[config.mk]
export PLATFORM = asap7
export DESIGN_NAME = result_stage_flat
export DESIGN_NICKNAME = d
export VERILOG_FILES = /design/src/rtl/result_stage_if.sv /design/src/rtl/result_stage.sv /design/src/flat_wrapper.sv
export SDC_FILE = /design/constraint.sdc
export NUM_CORES = 1
export LEC_CHECK = 0
export BUFFER_PORTS_ARGS = -buffer_cell BUFx4_ASAP7_75t_R
export CORE_MARGIN = 1
export CORE_UTILIZATION = 58
export CORNER = TC
export DETAILED_ROUTE_END_ITERATION = 16
export HOLD_SLACK_MARGIN = 5.0
export PLACE_DENSITY = 0.93
export SKIP_LAST_GASP = 1
export SYNTH_ARGS = -nofsm -noshare
export SYNTH_HDL_FRONTEND = slang
export SYNTH_SLANG_ARGS = --single-unit
[constraint.sdc]
# times in ps, capacitances in fF
create_clock -name i_clk -period 358 [get_ports i_clk]
set_input_delay 17.9 -clock i_clk [delete_from_list [all_inputs] [get_ports i_clk]]
set_output_delay 17.9 -clock i_clk [all_outputs]
set_load 2 [all_outputs]
[src/rtl/result_stage_if.sv]
// Handshake bundle between the bit-set unit, the result stage and its consumer.
// The result stage takes the slave side; the producer/consumer pair takes the master side.
interface result_stage_if #(
  parameter int BITS = 32
);
  logic            i_valid;
  logic [BITS-1:0] i_result;
  logic            i_error;
  logic            o_ready;
  logic            o_valid;
  logic [BITS-1:0] o_result;
  logic [3:0]      o_status;
  logic            i_ready;
  logic [7:0]      o_err_cnt;

  modport slave (
    input  i_valid, i_result, i_error, i_ready,
    output o_ready, o_valid, o_result, o_status, o_err_cnt
  );

  modport master (
    output i_valid, i_result, i_error, i_ready,
    input  o_ready, o_valid, o_result, o_status, o_err_cnt
  );
endinterface

[src/rtl/result_stage.sv]
// Two-entry output buffer for bit-set results: flags are computed once at push time
// and held per entry, and accepted error beats are counted with saturation.
module result_stage #(
  parameter int BITS  = 32,
  parameter int DEPTH = 2
) (
  input logic           i_clk,
  input logic           i_rst,
  result_stage_if.slave bus
);
  localparam int PW = (DEPTH > 1) ? $clog2(DEPTH) : 1;
  localparam int CW = $clog2(DEPTH + 1);

  logic [BITS-1:0] mem_result [DEPTH];
  logic [3:0]      mem_status [DEPTH];
  logic [PW-1:0]   wr_ptr;
  logic [PW-1:0]   rd_ptr;
  logic [CW-1:0]   occ;
  logic [CW-1:0]   occ_nxt;
  logic            ready_q;
  logic [7:0]      err_cnt;
  logic            push;
  logic            pop;
  logic            is_zero;
  logic            is_onehot;
  logic [BITS-1:0] push_result;
  logic [3:0]      push_status;

  assign push = bus.i_valid & ready_q;
  assign pop  = (occ != '0) & bus.i_ready;

  always_comb begin
    is_zero   = (bus.i_result == '0);
    is_onehot = !is_zero && ((bus.i_result & (bus.i_result - BITS'(1))) == '0);
    if (bus.i_error) begin
      push_result = '0;
      push_status = 4'b0001;
    end else begin
      push_result = bus.i_result;
      push_status = {is_onehot, bus.i_result[BITS-1], is_zero, 1'b0};
    end
  end

  always_comb begin
    occ_nxt = occ;
    case ({push, pop})
      2'b10:   occ_nxt = occ + CW'(1);
      2'b01:   occ_nxt = occ - CW'(1);
      default: occ_nxt = occ;
    endcase
  end

  // ready is registered from next occupancy so downstream i_ready never reaches o_ready
  always_ff @(posedge i_clk or posedge i_rst) begin
    if (i_rst) begin
      occ     <= '0;
      wr_ptr  <= '0;
      rd_ptr  <= '0;
      ready_q <= 1'b0;
      err_cnt <= '0;
      for (int i = 0; i < DEPTH; i++) begin
        mem_result[i] <= '0;
        mem_status[i] <= '0;
      end
    end else begin
      occ     <= occ_nxt;
      ready_q <= (occ_nxt < CW'(DEPTH));
      if (push) begin
        mem_result[wr_ptr] <= push_result;
        mem_status[wr_ptr] <= push_status;
        wr_ptr             <= wr_ptr + PW'(1);
        if (bus.i_error && err_cnt != 8'hFF) begin
          err_cnt <= err_cnt + 8'd1;
        end
      end
      if (pop) begin
        rd_ptr <= rd_ptr + PW'(1);
      end
    end
  end

  assign bus.o_ready   = ready_q;
  assign bus.o_valid   = (occ != '0);
  assign bus.o_result  = (occ != '0) ? mem_result[rd_ptr] : '0;
  assign bus.o_status  = (occ != '0) ? mem_status[rd_ptr] : '0;
  assign bus.o_err_cnt = err_cnt;
endmodule
[src/flat_wrapper.sv]
// flat-port wrapper written by rule: the top's interface ports become plain ports
module result_stage_flat 
#(
  parameter int BITS  = 32,
  parameter int DEPTH = 2
)
  (i_clk, i_rst, bus_i_valid, bus_i_result, bus_i_error, bus_i_ready, bus_o_ready, bus_o_valid, bus_o_result, bus_o_status, bus_o_err_cnt);
  result_stage_if #(.BITS(BITS)) bus_i ();
  input logic i_clk;
  input logic i_rst;
  input wire logic [$bits(bus_i.i_valid)-1:0] bus_i_valid;
  input wire logic [$bits(bus_i.i_result)-1:0] bus_i_result;
  input wire logic [$bits(bus_i.i_error)-1:0] bus_i_error;
  input wire logic [$bits(bus_i.i_ready)-1:0] bus_i_ready;
  output wire logic [$bits(bus_i.o_ready)-1:0] bus_o_ready;
  output wire logic [$bits(bus_i.o_valid)-1:0] bus_o_valid;
  output wire logic [$bits(bus_i.o_result)-1:0] bus_o_result;
  output wire logic [$bits(bus_i.o_status)-1:0] bus_o_status;
  output wire logic [$bits(bus_i.o_err_cnt)-1:0] bus_o_err_cnt;
  assign bus_i.i_valid = bus_i_valid;
  assign bus_i.i_result = bus_i_result;
  assign bus_i.i_error = bus_i_error;
  assign bus_i.i_ready = bus_i_ready;
  assign bus_o_ready = bus_i.o_ready;
  assign bus_o_valid = bus_i.o_valid;
  assign bus_o_result = bus_i.o_result;
  assign bus_o_status = bus_i.o_status;
  assign bus_o_err_cnt = bus_i.o_err_cnt;
  result_stage #(.BITS(BITS), .DEPTH(DEPTH)) u_core (.i_clk(i_clk), .i_rst(i_rst), .bus(bus_i));
endmodule
==> impl_metrics.ini, run 1 <==
[run_status]
status = finished, final reports clean

[clocking]
cts_root_buffer = BUFx4
cts_buffer_depth = 2
cts_setup_buffers = 0
cts_hold_buf = 37
cts-buffers-inserted = 9
worstSkewPairLatency_ps = 64
htree_levels = 3
cts.repair.resized = 0
clkSlewWorstSetupHoldPaths_ps = 24
clock-sinks = 83
cts_tree = done

[drt]
wire_per_inst_um = 1.89
drt-initial-drc-count = 165
vias_per_cell = 6.94
m2Wirelength_um = 478
wl_mm = 1.49
drc = 0
wl_m4_um = 199
vias = 5461
drt-pass1-iter-count = 4
wl_m3_um = 761
maxUsedRoutingLayer = M5
ant_nets = 0

[synth]
yosys.area.top_type = DFFASRHQNx1
avgSynthCellArea_um2 = 0.137
ys_ff_latch = 83
async_flop_share_pct = 100
synth_cell_type_count = 32
ys.flop_type = DFFASRHQNx1
synth_top_area_share_pct = 44.4
synth_area_leaders = DFFASRHQNx1 (44%), NOR2x1 (9.0%), AO21x1 (8.6%), OA211x2 (5.9%), NAND2x1 (4.9%)
synth_cells = 517
yosys_warnings = 1
synth_area_um2 = 70.9
seq_area_frac_synth_pct = 44.4

[die]
coreArea_um2 = 119
die_area_um2 = 170
dieWidth_um = 13.1
boundaryPins = 83
start_util_pct = 59.6
rows = 40
die_h_um = 13.1

[placement]
port_buffers = 82
placed_area_um2 = 83.1
place_hpwl_mm = 1.02
globalplace.congestion = 0.592
place_inst = 733

[finish]
fillCellCount = 560
final_cells = 787
utilization_pct = 73.6
fin_area_um2 = 87.6
syn_to_final_growth_pct = 23.6
drive_gt1_share_pct = 34.2
diodes = 0
final_cell_mix = BUFx4 (91), DFFASRHQNx1 (83), TIEHIx1 (83)
nets = 740
final_common_cell = BUFx4

[setup_path]
worstSetupPathType = register to output port
path_max_fanout = 27
arrival_ps = 316
start_kind = register
cp.required_ps = 340
cp-end-kind = output port

[timing]
finalMaxSlewViolations = 0
period_share_pct = 93.4
fmax_mhz = 2990
max-slew-margin-rel_pct = 31.7
fin_skew_ps = 3.98
tns_ps = 0
fin_crit_ps = 334
finalSetupViolCount = 0
hold_viol = 0
rsz0062_at_grt = false
max_slew.worst_pin.slew_ps = 218

[global_route]
grt_pass1_vias = 5048
grt_pass1_wl_mm = 2.40
grt_max_degree = 70
grt_use_total_pct = 10.9
grt-ovfl-total = 0

[hold_path]
min-delay-path-class = input port to register

[job]
drv_cap = 0

[power_and_ir_drop]
power_density_nw_per_um2 = 17200
ir_drop_mv = 11.0
p_leak_nw = 60.6
-- registers in the layout, indices dropped and copies added, names as in the netlist --
| signal | cells |
|---|---|
| u_core.mem_result | 62 |
| u_core.bus.o_err_cnt | 8 |
| u_core.mem_status | 8 |
| u_core.occ | 2 |
| u_core.bus.o_ready | 1 |
| u_core.rd_ptr | 1 |
| u_core.wr_ptr | 1 |
-- metrics by stage --
step	power [mW]	setup WS [ps]	hold WS (ps)
floorplan	1.11	74.9	28.6
global placement	1.32	29.9	54.1
detailed placement	1.34	23.8	54.0
CTS	1.51	22.7	5.73
global route	1.56	10.6	10.3
finish	1.51	23.8	12.1
-- cells in the mapped netlist (5+ instances only) --
library cell and n:
OR5x1 7, OA211x2 36, BUFx3 5, INVx1 49, OR4x1 15, OR3x1 21, AND2x2 35, BUFx2 26
NAND2x1 40, OR2x2 7, XNOR2x2 10, NOR2x1 73, DFFASRHQNx1 83, OAI21x1 11, AO21x1 70
-- metal layers --
layer	track usage [%]	up-vias
M1	-	2028
M3	22.6	443
M4	3.24	57
M5	2.95	0
M7	0	-
M6	0	0
M2	24.4	2933
-- critical path, cell delays in order, from the launching register on --
cell and delay [ps]:
DFFASRHQNx1 77, NAND2x1 52, BUFx3 54, OA211x2 39, BUFx4 27
-- layout make-up --
class | count | area (um^2) | area share, %
Clock buffer | 14 | 1.55 | 1.76
Clock inverter | 1 | 0.0729 | 0.0833
Timing Repair Buffer | 127 | 11.9 | 13.6
Tap cell | 80 | 2.33 | 2.66
Multi-Input combinational cell | 350 | 34.5 | 39.3
Tie cell | 83 | 3.63 | 4.15
Sequential cell | 83 | 31.5 | 35.9
Inverter | 49 | 2.16 | 2.46
-- where the power goes --
| group | total (mW) | switching, mW | internal (mW) |
|---|---|---|---|
| combinational | 0.817 | 0.381 | 0.436 |
| clock | 0.165 | 0.0870 | 0.0778 |
| sequential | 0.527 | 0.105 | 0.422 |
-- final timing paths --
path                                                           from                                  end  slack [ps]  cells after the start
worst max-delay path                      u_core.occ[0]$_DFFE_PP0P_                     bus_o_result[31]          24                      4
worst min-delay path                                    bus_i_ready              u_core.occ[1]$_DFF_PP0_          12                      4
worst max register to register  u_core.bus.o_err_cnt[4]$_DFFE_PP0P_  u_core.bus.o_err_cnt[5]$_DFFE_PP0P_          62                      6
worst min register to register  u_core.bus.o_err_cnt[7]$_DFFE_PP0P_  u_core.bus.o_err_cnt[7]$_DFFE_PP0P_          64                      1
max in group asynchronous                                     i_rst    u_core.mem_result[62]$_DFFE_PP0P_         233                      5
min in group asynchronous                                     i_rst     u_core.mem_result[9]$_DFFE_PP0P_          17                      4
-- kinds of logic (layout without fill, tap and decap cells) --
family	count (synthesis)	count (layout)	share of synthesized area [%]
other	1	83	0.0617
AOI/OAI and AO/OA	129	129	19.1
and+or+nand+nor	208	208	26.6
adders and majority gates	3	3	0.597
buffers and inverters	83	191	6.93
xor gates and xnor gates	10	10	2.26
DFF	83	83	44.4
(Power assumes the default switching activity.)
==> run 2: changes to the inputs <==
- CORE_UTILIZATION: 58 -> 52
- PLACE_DENSITY: 0.93 -> 0.89
- RECOVER_POWER: default -> 100
- clock period: 358 -> 282 ps (I/O delays scaled with it)
==> run 2 against run 1 <==
Net effect:
- final cell count increased by 3.8%
- sequential power is 25% higher
- count of clock-buffer cells in the layout did not move
- clock power grew 30%
- first-iteration DRC count fell by 41%
- critical path depth unchanged
- register-to-register slack got worse by 59 ps
- critical path type unchanged
- largest power group unchanged
==> impl_metrics.ini, run 2 (synthesis gave the netlist of run 1 again) <==
[drt]
maxUsedRoutingLayer = M5
wire_per_inst_um = 1.85
drt-initial-drc-count = 98
vias_per_cell = 6.79
wl_m4_um = 179
m2Wirelength_um = 476
drc = 0
wl_m3_um = 776
ant_nets = 0
wl_mm = 1.51
drt-pass1-iter-count = 4
vias = 5551

[global_route]
grt_pass1_wl_mm = 2.44
grt_pass1_vias = 5222
grt_use_total_pct = 10.2
grt_max_degree = 69
grt-ovfl-total = 0

[setup_path]
arrival_ps = 265
worstSetupPathType = register to output port
rr_startpoint = u_core.bus.o_ready$_DFF_PP0_
reg2reg_slack_ps = 3
path_max_fanout = 39
cp.required_ps = 268
rr_endpoint = u_core.mem_result[47]$_DFFE_PP0P_
start_kind = register
reg2reg_depth = 6
worstSetupStartpoint = u_core.rd_ptr$_DFFE_PP0P_
cp-end-kind = output port

[timing]
holdWs_ps = 11.1
period_share_pct = 99.0
tns_ps = 0
rsz0062_at_grt = true
hold_viol = 0
finalMaxSlewViolations = 0
max_slew.worst_pin.slew_ps = 293
fin_crit_ps = 279
fmax_mhz = 3580
fin_skew_ps = 4.14
finalSetupViolCount = 0
max-slew-margin-rel_pct = 8.57

[hold_path]
hold_path_depth = 4
min-delay-path-class = input port to register
holdPathEnd = u_core.mem_status[1]$_DFFE_PP0P_
hp-start = bus_i_error

[power_and_ir_drop]
p_int_mw = 1.23
clockPowerShare_pct = 10.9
power_density_nw_per_um2 = 21700
seqPwrFrac_pct = 33.7
p_leak_nw = 65.3
p_comb_share_pct = 55.4
sw_frac_of_total_pct = 37.5
power_switching_uw = 735
ir_drop_mv = 7.94

[placement]
globalplace.congestion = 0.600
place_inst = 775
placed_area_um2 = 86.9
place_hpwl_mm = 1.10
port_buffers = 82

[finish]
multi_input_area_um2 = 34.5
utilization_pct = 68.8
fin_area_um2 = 90.5
diodes = 0
regArea_um2 = 31.5
final_common_cell = BUFx4
final_cells = 817
largest-register = u_core.mem_result
largest_register_ff_count = 62
final_cell_mix = BUFx4 (91), DFFASRHQNx1 (83), TIEHIx1 (83)
nets = 766
drive_gt1_share_pct = 36.6
fillCellCount = 613
syn_to_final_growth_pct = 27.8

[job]
drv_cap = 0

[run_status]
status = finished, final reports clean

[die]
coreArea_um2 = 132
die_h_um = 13.7
rows = 42
die_area_um2 = 187
dieWidth_um = 13.7
boundaryPins = 83
start_util_pct = 53.8

[clocking]
cts_buffer_depth = 2
worstSkewPairLatency_ps = 63
cts-buffers-inserted = 9
clock-sinks = 83
cts_root_buffer = BUFx4
cts_tree = done
clkSlewWorstSetupHoldPaths_ps = 24
htree_levels = 3
[run 2: cell count changes in the layout (fill, tap and decap cells not counted), sizes merged]
| cell | delta |
|---|---|
| BUF | +26 |
[run 2: routing by layer]
layer	vias to the layer above	track usage (%)
M6	0	0
M4	71	2.52
M5	0	4.09
M1	2080	-
M2	2969	22.5
M7	-	0
M3	431	21.0
[run 2: critical path, cell delays in order, from the launching register on]
cell and delay [ps]:
DFFASRHQNx1 69, BUFx10 38, NAND2x1 13, OA211x2 39
BUFx4 28
[run 2: area by class of cell]
type,instances,area share [%]
multi-input combinational,350,38.1
sequential,83,34.8
timing repair buffer,153,16.2
tie,83,4.01
tap,84,2.71
inverter,49,2.37
clock buffer,14,1.79
clock inverter,1,0.0805
[run 2: timing repair]
| item | 4_1_cts | 5_1_grt |
|---|---|---|
| hold buffers | 25 | 0 |
| endpoints found under the setup margin | 31 | 25 |
| setup buffers | 2 | 0 |
| endpoints found under the hold margin | 76 | 0 |
| gates resized for setup | 5 | 4 |
| pin swaps | 1 | 0 |
| gates cloned | 0 | 0 |
[run 2: power groups by stage]
stage,clock network (mW),registers (mW),logic (mW)
6_report,0.214,0.661,1.09
5_1_grt,0.227,0.669,1.14
4_1_cts,0.215,0.660,1.10
3_5_place_dp,0,0.670,1.07
3_3_place_gp,0,0.664,1.06
2_1_floorplan,0,0.662,0.752
[run 2: worst max path at each step]
stage	endpoint	slack, ps	cells past startpoint
2_1_floorplan	u_core.mem_status[7]$_DFFE_PP0P_	3	7
3_3_place_gp	u_core.mem_status[7]$_DFFE_PP0P_	-25	8
3_5_place_dp	u_core.mem_status[7]$_DFFE_PP0P_	-28	8
4_1_cts	bus_o_status[3]	0.5	4
5_1_grt	bus_o_result[13]	-3	4
6_report	bus_o_result[13]	3	4
[run 2: stage by stage]
step	setup slack, ps	power, mW
6_report	2.92	1.96
5_1_grt	-3.29	2.03
4_1_cts	0.463	1.97
3_5_place_dp	-28.2	1.74
3_3_place_gp	-24.6	1.72
2_1_floorplan	2.65	1.41
==> run 3: changes to the inputs <==
- ABC_AREA: default -> 1
==> run 3 against run 2 <==
Net effect:
- critical endpoint is now bus_o_result[17]
- clock skew grew 0.70 ps
- global-route usage grew 0.59 points
- synthesized area grew 6.4%
- critical path type unchanged
- clock power grew 3%
- highest routed layer is now M6
- sequential power shrank 2%
- worst setup slack lost 4.1 ps
- fmax shrank 1.4%
- largest cell class unchanged
- die area grew 5.5%
- the flow now finishes with violations (max-slew violations, negative setup slack)
- cell area grew 7.0%
- critical path depth is the same
==> impl_metrics.ini, run 3 <==
[timing]
finalSetupViolCount = 8
fin_skew_ps = 4.84
tns_ps = -3.56
setup_ws_ps = -1.18
fin_crit_ps = 283
holdWs_ps = 5.95
max-slew-margin-rel_pct = -1.47
hold_viol = 0
max_slew.worst_pin.slew_ps = 325
period_share_pct = 100
finalMaxSlewViolations = 32
fmax_mhz = 3530
rsz0062_at_grt = true

[setup_path]
cp.required_ps = 268
critPathTopFamily = buffers and inverters
rr_startpoint = u_core.bus.o_err_cnt[0]$_DFFE_PP0P_
cp_slowest_cell = DFFASRHQNx1
worstSetupPathType = register to output port
path_max_fanout = 17
arrival_ps = 269
critPathBufInv = 3
cp-end-kind = output port
worstSetupStartpoint = u_core.rd_ptr$_DFFE_PP0P_
crit_path_max_incr_delay_ps = 69
path_cells = BUFx3, BUFx8, OA211x2, BUFx4
start_kind = register

[power_and_ir_drop]
ir_drop_mv = 5.48
power_density_nw_per_um2 = 21100
p_leak_nw = 68.8
total_power_mw = 2.05

[finish]
final_cell_mix = INVx1 (94), BUFx4 (91), DFFASRHQNx1 (83), TIEHIx1 (83), NAND2x1 (81)
final_common_cell = INVx1
largest-register = u_core.mem_result
final_cells = 906
fin_area_um2 = 96.9
fillCellCount = 699
diodes = 0
syn_to_final_growth_pct = 28.4
nets = 850
largest_register_ff_count = 62
drive_gt1_share_pct = 29.7

[drt]
vias = 6081
wire_per_inst_um = 1.92
drt-pass1-iter-count = 4
vias_per_cell = 6.71
drt-initial-drc-count = 115
wl_mm = 1.74
ant_nets = 0
drc = 0

[clocking]
worstSkewPairLatency_ps = 66
cts-buffers-inserted = 9
cts_root_buffer = BUFx4
clkSlewWorstSetupHoldPaths_ps = 28
clock-sinks = 83
htree_levels = 3
cts_buffer_depth = 2
cts_tree = done

[die]
dieWidth_um = 14.0
boundaryPins = 83
die_area_um2 = 197
die_h_um = 14.0
coreArea_um2 = 142
start_util_pct = 53.0
rows = 44

[synth]
synth_cell_type_count = 23
yosys_warnings = 1
synth_area_leaders = DFFASRHQNx1 (42%), NAND2x1 (9.3%), NOR2x1 (7.1%), AND3x1 (5.8%), AO21x1 (5.8%)
yosysMostFrequentCell = INVx1
async_flop_share_pct = 100
yosys.area.top_type = DFFASRHQNx1
synth_top_area_share_pct = 41.7
ys.flop_type = DFFASRHQNx1
seq_area_frac_synth_pct = 41.7
synth_commonest_cells = INVx1 (95), DFFASRHQNx1 (83), NAND2x1 (80)
synth_cells = 591
avgSynthCellArea_um2 = 0.128
synth_area_um2 = 75.4
ys_ff_latch = 83

[run_status]
violations = max-slew violations, negative setup slack
status = complete, but fails checks

[hold_path]
hp-start = bus_i_result[21]
min-delay-path-class = input port to register

[placement]
placed_area_um2 = 89.4
place_inst = 826
globalplace.congestion = 0.586
port_buffers = 82
place_hpwl_mm = 1.12

[global_route]
grt_pass1_wl_mm = 2.73
grt_use_total_pct = 10.8
grt-ovfl-total = 0
grt_pass1_vias = 5733
grt_max_degree = 72

[job]
drv_cap = 0
## run 3: final timing paths
kind	endpoint	slack, ps	depth (start not counted)
worst max-delay path	bus_o_result[17]	-1	4
worst min-delay path	u_core.mem_result[21]$_DFFE_PP0P_	6	4
worst max register to register	u_core.bus.o_err_cnt[6]$_DFFE_PP0P_	5	8
worst min register to register	u_core.mem_result[53]$_DFFE_PP0P_	57	1
max in group asynchronous	u_core.mem_result[38]$_DFFE_PP0P_	134	5
min in group asynchronous	u_core.mem_result[25]$_DFFE_PP0P_	14	5
## run 3: repair_timing
item | CTS | global route
hold buffers | 40 | 8
gates cloned | 9 | 0
hold endpoints to repair | 79 | 9
setup buffers | 4 | 3
setup endpoints to repair | 36 | 37
pin swaps | 0 | 2
resized for setup | 11 | 1
## run 3: cell families after synthesis
group | share of synthesized area, %
AOI/OAI and AO/OA | 19.8
xor gates and xnor gates | 1.91
buffers and inverters | 8.83
DFF | 41.7
other | 0.0580
and+or+nand+nor | 27.6
## run 3: where the power goes
group	internal (mW)	switching, mW	leakage (nW)
Clock	0.0926	0.128	2.11
Combinational	0.636	0.541	53.2
Sequential	0.556	0.0940	13.4
## run 3: area by class of cell
type | instances | area (um^2) | share of cell area (%)
Sequential cell | 83 | 31.5 | 32.5
Clock inverter | 5 | 0.423 | 0.436
Tie cell | 83 | 3.63 | 3.75
Timing Repair Buffer | 162 | 16.1 | 16.6
Tap cell | 88 | 2.57 | 2.65
Clock buffer | 11 | 1.30 | 1.34
Inverter | 95 | 4.18 | 4.32
Multi-Input combinational cell | 379 | 37.2 | 38.4
## run 3: worst reg2reg max path: cells and delay by family, from the launching register on
family / cells / stage delay [ps]
XOR/XNOR: 1 / 35
AND/OR/NAND/NOR: 6 / 147
flip-flops: 1 / 68
AO/OA/AOI/OAI: 1 / 14
## run 3: stage by stage
stage | setup slack (ps) | utilization [%]
finish | -1.18 | 68.0
global route | -9.80 | 68.0
CTS | 0.829 | 67.7
detailed placement | 11.1 | 62.8
global placement | 19.4 | 62.8
floorplan | 1.12 | -
## run 3: per-layer routing
layer | vias to the layer above | track usage, % | wire length (um)
M4 | 57 | 3.14 | 220
M3 | 446 | 23.0 | 904
M6 | 0 | 0 | 3
M5 | 3 | 2.79 | 46
M2 | 3316 | 23.6 | 567
M7 | - | 0 | 0
M1 | 2259 | - | -
